<file path="src/rtl/weight_rb_pkg.sv">
// rtl/weight_rb_pkg.sv - shared types and index-width helpers for the weight ring buffer
package weight_rb_pkg;

    typedef enum logic {
        IDLE   = 1'b0,
        STREAM = 1'b1
    } rb_state_e;

    localparam int BANK_MU  = 0;
    localparam int BANK_VAR = 1;
    localparam int PASS_W   = 8;

    // Index width that never collapses to zero bits for single-entry dimensions.
    function automatic int rb_idx_w(input int n);
        return (n > 1) ? $clog2(n) : 1;
    endfunction

endpackage

</file>
<file path="src/rtl/rb_bank_mem.sv">
// rtl/rb_bank_mem.sv - one bank: DEPTH x LANES words, per-lane write, registered read
module rb_bank_mem
    import weight_rb_pkg::*;
#(
    parameter int DATA_W = 16,
    parameter int LANES  = 8,
    parameter int DEPTH  = 8
) (
    input  logic                        clk,
    input  logic                        rst,
    input  logic                        wr_en,
    input  logic [rb_idx_w(LANES)-1:0]  wr_lane,
    input  logic [rb_idx_w(DEPTH)-1:0]  wr_addr,
    input  logic [DATA_W-1:0]           wr_data,
    input  logic                        rd_en,
    input  logic [rb_idx_w(DEPTH)-1:0]  rd_addr,
    output logic [LANES*DATA_W-1:0]     rd_data
);

    localparam int LW = rb_idx_w(LANES);

    logic [LANES*DATA_W-1:0] mem [DEPTH];
    logic [LANES*DATA_W-1:0] rd_data_d;
    logic [LANES*DATA_W-1:0] rd_data_q;

    // Storage has no reset so weights survive a mid-stream reset.
    always_ff @(posedge clk) begin
        for (int k = 0; k < LANES; k++) begin
            if (wr_en && (wr_lane == LW'(k))) begin
                mem[wr_addr][k*DATA_W +: DATA_W] <= wr_data;
            end
        end
    end

    always_comb begin
        rd_data_d = rd_data_q;
        if (rd_en) begin
            rd_data_d = mem[rd_addr];
        end
    end

    // The read register doubles as the output data register; it holds while stalled.
    always_ff @(posedge clk) begin
        if (rst) begin
            rd_data_q <= '0;
        end else begin
            rd_data_q <= rd_data_d;
        end
    end

    assign rd_data = rd_data_q;

endmodule

</file>
<file path="src/rtl/weight_ring_buffer.sv">
// rtl/weight_ring_buffer.sv - multi-bank circular weight streamer; RB_WRAP_CNT_EN adds wrap_count
module weight_ring_buffer
    import weight_rb_pkg::*;
#(
    parameter int DATA_W = 16,
    parameter int LANES  = 8,
    parameter int DEPTH  = 8,
    parameter int NBANK  = 2
) (
    input  logic                        clk,
    input  logic                        rst,
    input  logic                        wr_en,
    input  logic [rb_idx_w(NBANK)-1:0]  wr_bank,
    input  logic [rb_idx_w(LANES)-1:0]  wr_lane,
    input  logic [rb_idx_w(DEPTH)-1:0]  wr_addr,
    input  logic [DATA_W-1:0]           wr_data,
    output logic                        wr_err,
    input  logic                        start,
    input  logic [rb_idx_w(NBANK)-1:0]  bank_sel,
    input  logic [PASS_W-1:0]           num_passes,
    input  logic                        stop,
    output logic                        out_valid,
    input  logic                        out_ready,
    output logic [LANES*DATA_W-1:0]     out_data,
    output logic [rb_idx_w(DEPTH)-1:0]  out_idx,
    output logic [rb_idx_w(NBANK)-1:0]  out_bank,
    output logic                        out_last,
    output logic                        busy
`ifdef RB_WRAP_CNT_EN
    ,
    output logic [15:0]                 wrap_count
`endif
);

    localparam int BW = rb_idx_w(NBANK);
    localparam int AW = rb_idx_w(DEPTH);

    rb_state_e         state_d, state_q;
    logic              out_valid_d, out_valid_q;
    logic [AW-1:0]     out_idx_d, out_idx_q;
    logic [BW-1:0]     out_bank_d, out_bank_q;
    logic              out_last_d, out_last_q;
    logic [PASS_W-1:0] pass_d, pass_q;
    logic [PASS_W-1:0] passes_d, passes_q;
    logic              wr_err_d, wr_err_q;

    logic              mem_we;
    logic              rd_en;
    logic [AW-1:0]     rd_addr;
    logic              handshake;
    logic              wrap;
    logic [AW-1:0]     nxt_idx;
    logic [PASS_W-1:0] nxt_pass;
    logic [LANES*DATA_W-1:0] rd_data [NBANK];

    assign handshake = out_valid_q && out_ready;
    assign wrap      = (out_idx_q == AW'(DEPTH - 1));
    assign nxt_idx   = out_idx_q + AW'(1);
    assign nxt_pass  = (wrap && (pass_q != {PASS_W{1'b1}})) ? pass_q + PASS_W'(1) : pass_q;

    always_comb begin
        state_d     = state_q;
        out_valid_d = out_valid_q;
        out_idx_d   = out_idx_q;
        out_bank_d  = out_bank_q;
        out_last_d  = out_last_q;
        pass_d      = pass_q;
        passes_d    = passes_q;
        wr_err_d    = 1'b0;
        mem_we      = 1'b0;
        rd_en       = 1'b0;
        rd_addr     = out_idx_q;
        case (state_q)
            IDLE: begin
                mem_we = wr_en;
                if (start && !stop) begin
                    state_d     = STREAM;
                    out_valid_d = 1'b1;
                    out_idx_d   = '0;
                    out_bank_d  = bank_sel;
                    out_last_d  = 1'b0;
                    pass_d      = '0;
                    passes_d    = num_passes;
                    rd_en       = 1'b1;
                    rd_addr     = '0;
                end
            end
            STREAM: begin
                wr_err_d = wr_en;
                if (stop || (handshake && out_last_q)) begin
                    state_d     = IDLE;
                    out_valid_d = 1'b0;
                    out_idx_d   = '0;
                    out_last_d  = 1'b0;
                    pass_d      = '0;
                end else if (handshake) begin
                    out_idx_d  = nxt_idx;
                    pass_d     = nxt_pass;
                    // Bank changes only on a pass boundary so a pass is never mixed.
                    if (wrap) begin
                        out_bank_d = bank_sel;
                    end
                    out_last_d = (passes_q != '0) && (nxt_idx == AW'(DEPTH - 1)) &&
                                 (nxt_pass == passes_q - PASS_W'(1));
                    rd_en      = 1'b1;
                    rd_addr    = nxt_idx;
                end
            end
            default: state_d = IDLE;
        endcase
    end

    always_ff @(posedge clk) begin
        if (rst) begin
            state_q     <= IDLE;
            out_valid_q <= 1'b0;
            out_idx_q   <= '0;
            out_bank_q  <= BW'(BANK_MU);
            out_last_q  <= 1'b0;
            pass_q      <= '0;
            passes_q    <= '0;
            wr_err_q    <= 1'b0;
        end else begin
            state_q     <= state_d;
            out_valid_q <= out_valid_d;
            out_idx_q   <= out_idx_d;
            out_bank_q  <= out_bank_d;
            out_last_q  <= out_last_d;
            pass_q      <= pass_d;
            passes_q    <= passes_d;
            wr_err_q    <= wr_err_d;
        end
    end

    // Exact bank match also drops writes to nonexistent banks when NBANK is not a power of two.
    for (genvar b = 0; b < NBANK; b++) begin : g_bank
        rb_bank_mem #(
            .DATA_W (DATA_W),
            .LANES  (LANES),
            .DEPTH  (DEPTH)
        ) u_mem (
            .clk     (clk),
            .rst     (rst),
            .wr_en   (mem_we && (wr_bank == BW'(b))),
            .wr_lane (wr_lane),
            .wr_addr (wr_addr),
            .wr_data (wr_data),
            .rd_en   (rd_en),
            .rd_addr (rd_addr),
            .rd_data (rd_data[b])
        );
    end

    always_comb begin
        out_data = '0;
        for (int b = 0; b < NBANK; b++) begin
            if (out_bank_q == BW'(b)) begin
                out_data = rd_data[b];
            end
        end
    end

`ifdef RB_WRAP_CNT_EN
    logic [15:0] wrap_cnt_d, wrap_cnt_q;

    always_comb begin
        wrap_cnt_d = wrap_cnt_q;
        if ((state_q == IDLE) && start && !stop) begin
            wrap_cnt_d = '0;
        end else if ((state_q == STREAM) && !stop && handshake && wrap) begin
            wrap_cnt_d = wrap_cnt_q + 16'd1;
        end
    end

    always_ff @(posedge clk) begin
        if (rst) begin
            wrap_cnt_q <= '0;
        end else begin
            wrap_cnt_q <= wrap_cnt_d;
        end
    end

    assign wrap_count = wrap_cnt_q;
`endif

    assign out_valid = out_valid_q;
    assign out_idx   = out_idx_q;
    assign out_bank  = out_bank_q;
    assign out_last  = out_last_q;
    assign wr_err    = wr_err_q;
    assign busy      = (state_q == STREAM);

endmodule

</file>
<file path="config.mk">
export PLATFORM = asap7
export DESIGN_NAME = weight_ring_buffer
export DESIGN_NICKNAME = d
export VERILOG_FILES = /design/src/rtl/weight_rb_pkg.sv /design/src/rtl/rb_bank_mem.sv /design/src/rtl/weight_ring_buffer.sv
export SDC_FILE = /design/constraint.sdc
export NUM_CORES = 2
export LEC_CHECK = 0
export BUFFER_PORTS_ARGS = -buffer_cell BUFx2_ASAP7_75t_R
export CAP_MARGIN = 40
export CORE_MARGIN = 0.5
export CORE_UTILIZATION = 42
export CORNER = BC
export DETAILED_ROUTE_END_ITERATION = 8
export HOLD_SLACK_MARGIN = 8.0
export PLACE_DENSITY = 0.59
export SLEW_MARGIN = 20
export SYNTH_ARGS = -nofsm -noshare
export SYNTH_HDL_FRONTEND = slang
export SYNTH_SLANG_ARGS = --single-unit
</file>
<file path="constraint.sdc">
# times in ps, capacitances in fF
create_clock -name clk -period 280 [get_ports clk]
set_clock_uncertainty 5 [all_clocks]
set_input_delay 70 -clock clk [delete_from_list [all_inputs] [get_ports clk]]
set_output_delay 70 -clock clk [all_outputs]
set_load 10 [all_outputs]
</file>
======== Word level (Yosys, flattened, before mapping) ========
Memories as Yosys holds them, arrays and structs flattened. A register that Yosys moved wholly into a read port is not among the register bits.
Index checks and enable logic that the tools add are counted.
word-level totals
  memories ................................ 2
  bits in registers ....................... 24
  RAM bits ................................ 2048
  bits of input ports ..................... 38
operators by class
  multiplexer cells ....................... 63
  add/sub/neg operators ................... 3
  bitwise operators ....................... 2
  equal/unequal tests ..................... 17
  reduce and logical (&&, ||, !) cells .... 33
memories
  memory               depth  bits a word  rd ports  clocked after memory_dff  wr ports  line               RTL
  g_bank[0].u_mem.mem  8      128          1         1                         1         rb_bank_mem.sv:22  logic [LANES*DATA_W-1:0] mem [DEPTH];
  g_bank[1].u_mem.mem  8      128          1         1                         1         rb_bank_mem.sv:22
operator list
  operator                                                                  number
  128-bit 2-to-1 mux                                                        1
  1-bit 2-to-1 mux                                                          46
  8-bit 2-to-1 mux                                                          4
  1-bit logical AND                                                         24
  3-bit == test (second input constant)                                     6
  8-bit one-hot mux with 2 select lines                                     1
  3-bit 2-to-1 mux                                                          4
  3-bit one-hot mux with 2 select lines                                     2
  1-bit one-hot mux with 2 select lines                                     5
  8-bit by 1-bit adder with 8-bit output (second input constant)            1
  8-bit == test                                                             1
  8-bit inequality test (second input constant)                             1
  8-bit nonzero test                                                        1
  8-bit by 1-bit subtractor with 8-bit output (second input constant)       1
  3-bit by 2-bit == test with 1-bit output (second input constant)          2
  2-bit by 1-bit inequality test with 1-bit output (second input constant)  3
  2-bit AND reduction                                                       3
  2-bit inequality test (second input constant)                             2
  4-bit AND reduction                                                       1
  3-bit by 1-bit adder with 3-bit output (second input constant)            1
  3-bit by 1-bit == test with 1-bit output (second input constant)          1
  3-bit logical NOT                                                         1
  3-bit by 1-bit inequality test with 1-bit output (second input constant)  1
  1-bit NOT                                                                 2
  3 further kinds                                                           3

======== Logic depth before layout (Yosys ltp) ========
  depth after elaboration ................. 8
  gate-level depth with buffers ........... 11
  mapped depth without buffers ............ 7

======== By module ========
From an unflattened synthesis, not the netlist that was laid out.
second synthesis, totals
  cell total of the unflattened synthesis .. 11781
  area total of the unflattened synthesis .. 1555.161 um^2
by module, submodules not included
  module                          cells each  instances  seq. area each (um^2)  area each (um^2)
  rb_bank_mem at g_bank[1].u_mem  5655        1          335.923                753.757
  rb_bank_mem at g_bank[0].u_mem  5655        1          335.923                753.611
  weight_ring_buffer              471         1          6.998                  47.793

======== Least setup slack after synthesis ========
Ideal clock, no wire load.
  kind .................................... in2reg
  from .................................... input stop
  to ...................................... register g_bank[1].u_mem.rd_data_q[116] (read register of g_bank[1].u_mem.mem)
  data required time ...................... 259.8 ps
  arrival time ............................ 286.4 ps
  stages on the path ...................... 11
  library setup time ...................... 15.2 ps
  path slack .............................. -26.5 ps
  cell sequence ........................... BUFx6f -> OR2x6 -> OR4x1 -> BUFx3 -> OA21x2 -> AO22x1 -> BUFx2 -> BUFx2 -> AOI211x1 -> AO21x1 -> OA31x2
between the ends
  cells in the longest elaborated chain, start to end .. 4
  elaborated cells between the ends (all ways) .. 9
RTL lines
  what                                                                                                   line                      RTL
  start: declaration                                                                                     weight_ring_buffer.sv:21  input logic stop,
  1-bit logical NOT                                                                                      weight_ring_buffer.sv:76  if (start && !stop) begin
  1-bit logical AND                                                                                      weight_ring_buffer.sv:76
  3-bit 2-to-1 mux / 1-bit 2-to-1 mux (equally long branches)                                            n/a
  3-bit one-hot mux with 2 select lines / 1-bit one-hot mux with 2 select lines (equally long branches)  weight_ring_buffer.sv:73  case (state_q)
  end: declaration                                                                                       rb_bank_mem.sv:24         logic [LANES*DATA_W-1:0] rd_data_q;
Several ways; a longest one is shown, not always the timed one.
A chain may end at the register's enable or synchronous reset.

======== Worst setup path after layout ========
  from .................................... register out_bank_q, in the netlist out_bank
  to ...................................... output out_data[87]
between the ends
  cells in the longest elaborated chain, start to end .. 1
RTL lines
  what                      line                       RTL
  start: declaration        weight_ring_buffer.sv:41   logic [BW-1:0] out_bank_d, out_bank_q;
  start signal: assignment  weight_ring_buffer.sv:118  out_bank_q <= BW'(BANK_MU);
  start signal: assignment  weight_ring_buffer.sv:127  out_bank_q <= out_bank_d;
  128-bit 2-to-1 mux        weight_ring_buffer.sv:157  if (out_bank_q == BW'(b)) begin
  end: declaration          weight_ring_buffer.sv:24   output logic [LANES*DATA_W-1:0] out_data,
Every way passes these cells.

==> Implementation_results.wiki <==
{| class="wikitable"
! Metric !! Value
|-
| Setup ws final || -98.14 ps
|-
| Top-level port count || 174
|-
| Die height || 63.20 um
|-
| Proportion of power drawn by combinational gates || 0.172
|-
| Count of yosys warnings during synthesis || 1
|-
| Arrival time reported for the critical path endpoint || 303 ps
|-
| FF+latch count, synth || 2328
|-
| Clock latency on the worst-skew pair || 106 ps
|-
| Element type at the critical path end || output pin
|-
| Synth cell types || 38
|-
| Congestion Overflow GR || 0
|-
| Clock-pin slew on the worst setup and hold paths || 15 ps
|-
| DRC viols || 0
|-
| Share of synthesized area occupied by flip-flops and latches || 0.4177
|-
| Final critical-path share of the clock period || 1.350
|-
| FF-to-FF setup slack || -50 ps
|-
| First-pass GRT wire length || 71630 um
|-
| ANT nets after route || 0
|-
| I/O Buffers || 173
|-
| Die span in x || 63.20 um
|-
| Count of non-filler cells in the finished layout || 13673
|-
| Final Setup Violations || 1619
|-
| Tightest hold margin || 25.24 ps
|-
| Number of global-route vias before repair || 106135
|-
| DRT M2 WL || 18800 um
|-
| Summed negative setup slack over all endpoints || -29627 ps
|-
| Synthesized netlist net count || 12499
|-
| Maximum clock frequency || 2645 MHz
|-
| Overall Global Routing Usage || 0.1489
|-
| Number of buffers between clock root and the deepest sink || 4
|-
| H-tree Lvls || 3
|-
| Via total after detailed routing || 127033
|-
| Power spent charging and discharging nets || 8.609 mW
|-
| Max-Slew Margin vs Limit || 0.3547
|-
| Starting DRT DRC Count || 3200
|-
| Post-synth top area cell || DFFHQNx1
|-
| Worst-case vdd ir drop || 12.04 mV
|-
| Root buffer cell || BUFx16f
|-
| CP Class || reg -> out
|-
| CTS buffer count || 123
|-
| Net count reported at finish || 12919
|-
| TritonCTS clock tree || done
|-
| Number of max-capacitance violations reported || 0
|-
| Violations in the final reports || setup timing
|-
| Post-Route Utilization || 0.4750
|-
| Pin count of the biggest net entering global routing || 50
|-
| Count of placed standard cells including taps || 13109
|-
| Switching part of the total power || 0.2527
|-
| Fraction of layout cells with a size suffix above 1 || 0.2273
|-
| Clock power frac || 0.351
|-
| Type of the most critical hold path || in -> reg
|-
| Leading cell type by number of instances after synthesis || DFFHQNx1
|-
| Synthesized cell area || 0.001625 mm^2
|-
| Mapped Cells || 12461
|-
| Synth top area share || 0.4177
|-
| Lkg Pwr || 1339 nW
|-
| Result of the run || finished with violations
|-
| RSZ-0062 raised after global routing || true
|-
| M4 routed wirelength || 7281 um
|-
| Area added between synthesis and finish || 12.83%
|-
| Crit path max fanout || 7
|-
| Async S/R FF share, synth || 0
|-
| Die area || 0.003994 mm^2
|-
| Flop pwr share || 0.477
|-
| Final Max Slew Viols || 0
|-
| Half-perimeter wire length after detailed placement || 35460 um
|-
| Placer congestion estimate || 0.6054
|-
| Transition at the pin with the smallest max-transition slack || 206.5 ps
|-
| Average vias per placed instance || 9.291
|-
| Length of the first detailed-routing pass in iterations || 5
|-
| Routed length on M3 || 25140 um
|-
| Average wire per cell in the routed design || 3.850 um
|-
| Average cell area after synthesis || 0.1304 um^2
|-
| Most used flip-flop cell after synthesis || DFFHQNx1
|-
| Final critical-path required period || 378.1 ps
|-
| Total detailed-routing wirelength || 52640 um
|-
| Power Internal || 25.45 mW
|-
| Final design area excluding fillers || 0.001833 mm^2
|-
| Main area contributors after synthesis || DFFHQNx1, AO21x1, NOR2x1
|-
| Cell area reported after detailed placement || 0.001693 mm^2
|-
| Startpoint Class || register
|-
| Count of endpoints failing hold in the final timing report || 0
|-
| Synth top cells by count || DFFHQNx1, AO21x1, NOR2x1
|-
| Number of antenna repair diodes || 0
|-
| Starting density of the core || 0.4210
|-
| Number of placement rows || 230
|-
| PD cells || 18580 mW/mm^2
|-
| Number of clock sinks seen by CTS || 2328
|-
| Required time at the worst-slack endpoint || 205 ps
|-
| Area of the core region || 0.003860 mm^2
|}
-- per-layer routing --
| metal | vias to the layer above | track usage | share of wire |
|---|---|---|---|
| M4 | 862 | 0.05248 | 0.14 |
| M3 | 9940 | 0.3025 | 0.48 |
| M7 | - | 0 | 0 |
| M2 | 71316 | 0.3452 | 0.36 |
| M5 | 14 | 0.02580 | 0.027 |
| M1 | 44901 | - | - |
| M6 | 0 | 0 | 0.00034 |
-- cell families (layout without fill, tap and decap cells) --
group | Yosys count | in the layout | share of synthesized area
XOR/XNOR | 17 | 17 | 0.001678
AND/OR/NAND/NOR | 4766 | 4769 | 0.2667
flip-flops | 2328 | 2328 | 0.4177
AO/OA/AOI/OAI | 3781 | 3781 | 0.2453
buffers and inverters | 1569 | 2086 | 0.06858
-- cell type report --
type | instances | area (um^2)
clock inverter | 28 | 3.485
timing repair buffer | 1723 | 214.7
fill | 17865 | 2026
multi-input combinational | 8567 | 842.6
inverter | 138 | 6.342
sequential | 2328 | 678.9
tap | 692 | 20.18
clock buffer | 197 | 67.24
-- worst max-delay path, stage by stage (launching register included) --
cell and delay (ps):
DFFHQNx3 57, BUFx12f 19, BUFx12f 24, BUFx12f 16
AND2x4 15, AOI21x1 19, BUFx6f 22
-- power groups by stage --
| stage | logic (mW) | clock network (mW) | registers (mW) |
|---|---|---|---|
| after floorplan | 4.73 | 0 | 16.5 |
| after detailed placement | 5.48 | 0 | 16.6 |
| after CTS | 5.79 | 12.0 | 16.2 |
| final | 5.87 | 12.0 | 16.2 |
| after global placement | 5.44 | 0 | 16.6 |
| after global routing | 6.08 | 12.3 | 16.3 |
-- placed cells by master (no fill, tap or decap), types with 39 or more instances in the layout --
| cell | instances |
|---|---|
| DFFHQNx1 | 2324 |
| AO21x1 | 2270 |
| NOR2x1 | 1949 |
| AND3x1 | 786 |
| BUFx3 | 712 |
| BUFx6f | 679 |
| AND2x2 | 430 |
| AND4x1 | 427 |
| OR4x1 | 391 |
| OA21x2 | 341 |
| NAND2x1 | 330 |
| AOI21x1 | 255 |
| AO221x1 | 241 |
| AO32x1 | 220 |
| AOI211x1 | 209 |
| OR3x1 | 192 |
| BUFx2 | 145 |
| BUFx12f | 139 |
| INVx1 | 131 |
| OR5x1 | 131 |
| OAI22x1 | 129 |
| BUFx24 | 126 |
| BUFx4f | 65 |
| NAND2x2 | 55 |
| OA31x2 | 54 |
| OAI21x1 | 41 |
| AND2x4 | 39 |
-- final timing paths --
kind	startpoint	end	depth (start not counted)
worst max register to register	out_idx[1]	g_bank[0].u_mem.rd_data[100]	8
worst max-delay path	out_bank	out_data[87]	6
worst min-delay path	wr_data[4]	g_bank[1].u_mem.mem[0][100]	3
worst min register to register	g_bank[0].u_mem.rd_data[126]	g_bank[0].u_mem.rd_data[126]	1
-- timing repair --
action	4_1_cts	5_1_grt
hold buffers	102	0
hold endpoints to repair	331	0
pin swaps	63	168
endpoints found under the setup margin	716	2173
gates cloned	40	55
gates resized for setup	621	284
setup buffers	67	86
-- flip-flops by register name, indices dropped and copies added (netlist names) --
| register | cells |
|---|---|
| out_bank | 1 |
| g_bank.u_mem.rd_data | 256 |
| g_bank.u_mem.mem | 2048 |
| out_idx | 3 |
| wr_err | 1 |
| pass_q | 8 |
| out_valid | 1 |
| busy | 1 |
| out_last | 1 |
| passes_q | 8 |
-- through the flow --
step / worst slack, ps / total power [mW]
4_1_cts: -117.1 / 33.98
2_1_floorplan: -14.19 / 21.19
3_3_place_gp: -67.81 / 22.04
5_1_grt: -110.0 / 34.68
3_5_place_dp: -64.44 / 22.10
6_report: -98.14 / 34.06
Note: power is estimated with default switching activity, not from simulation.
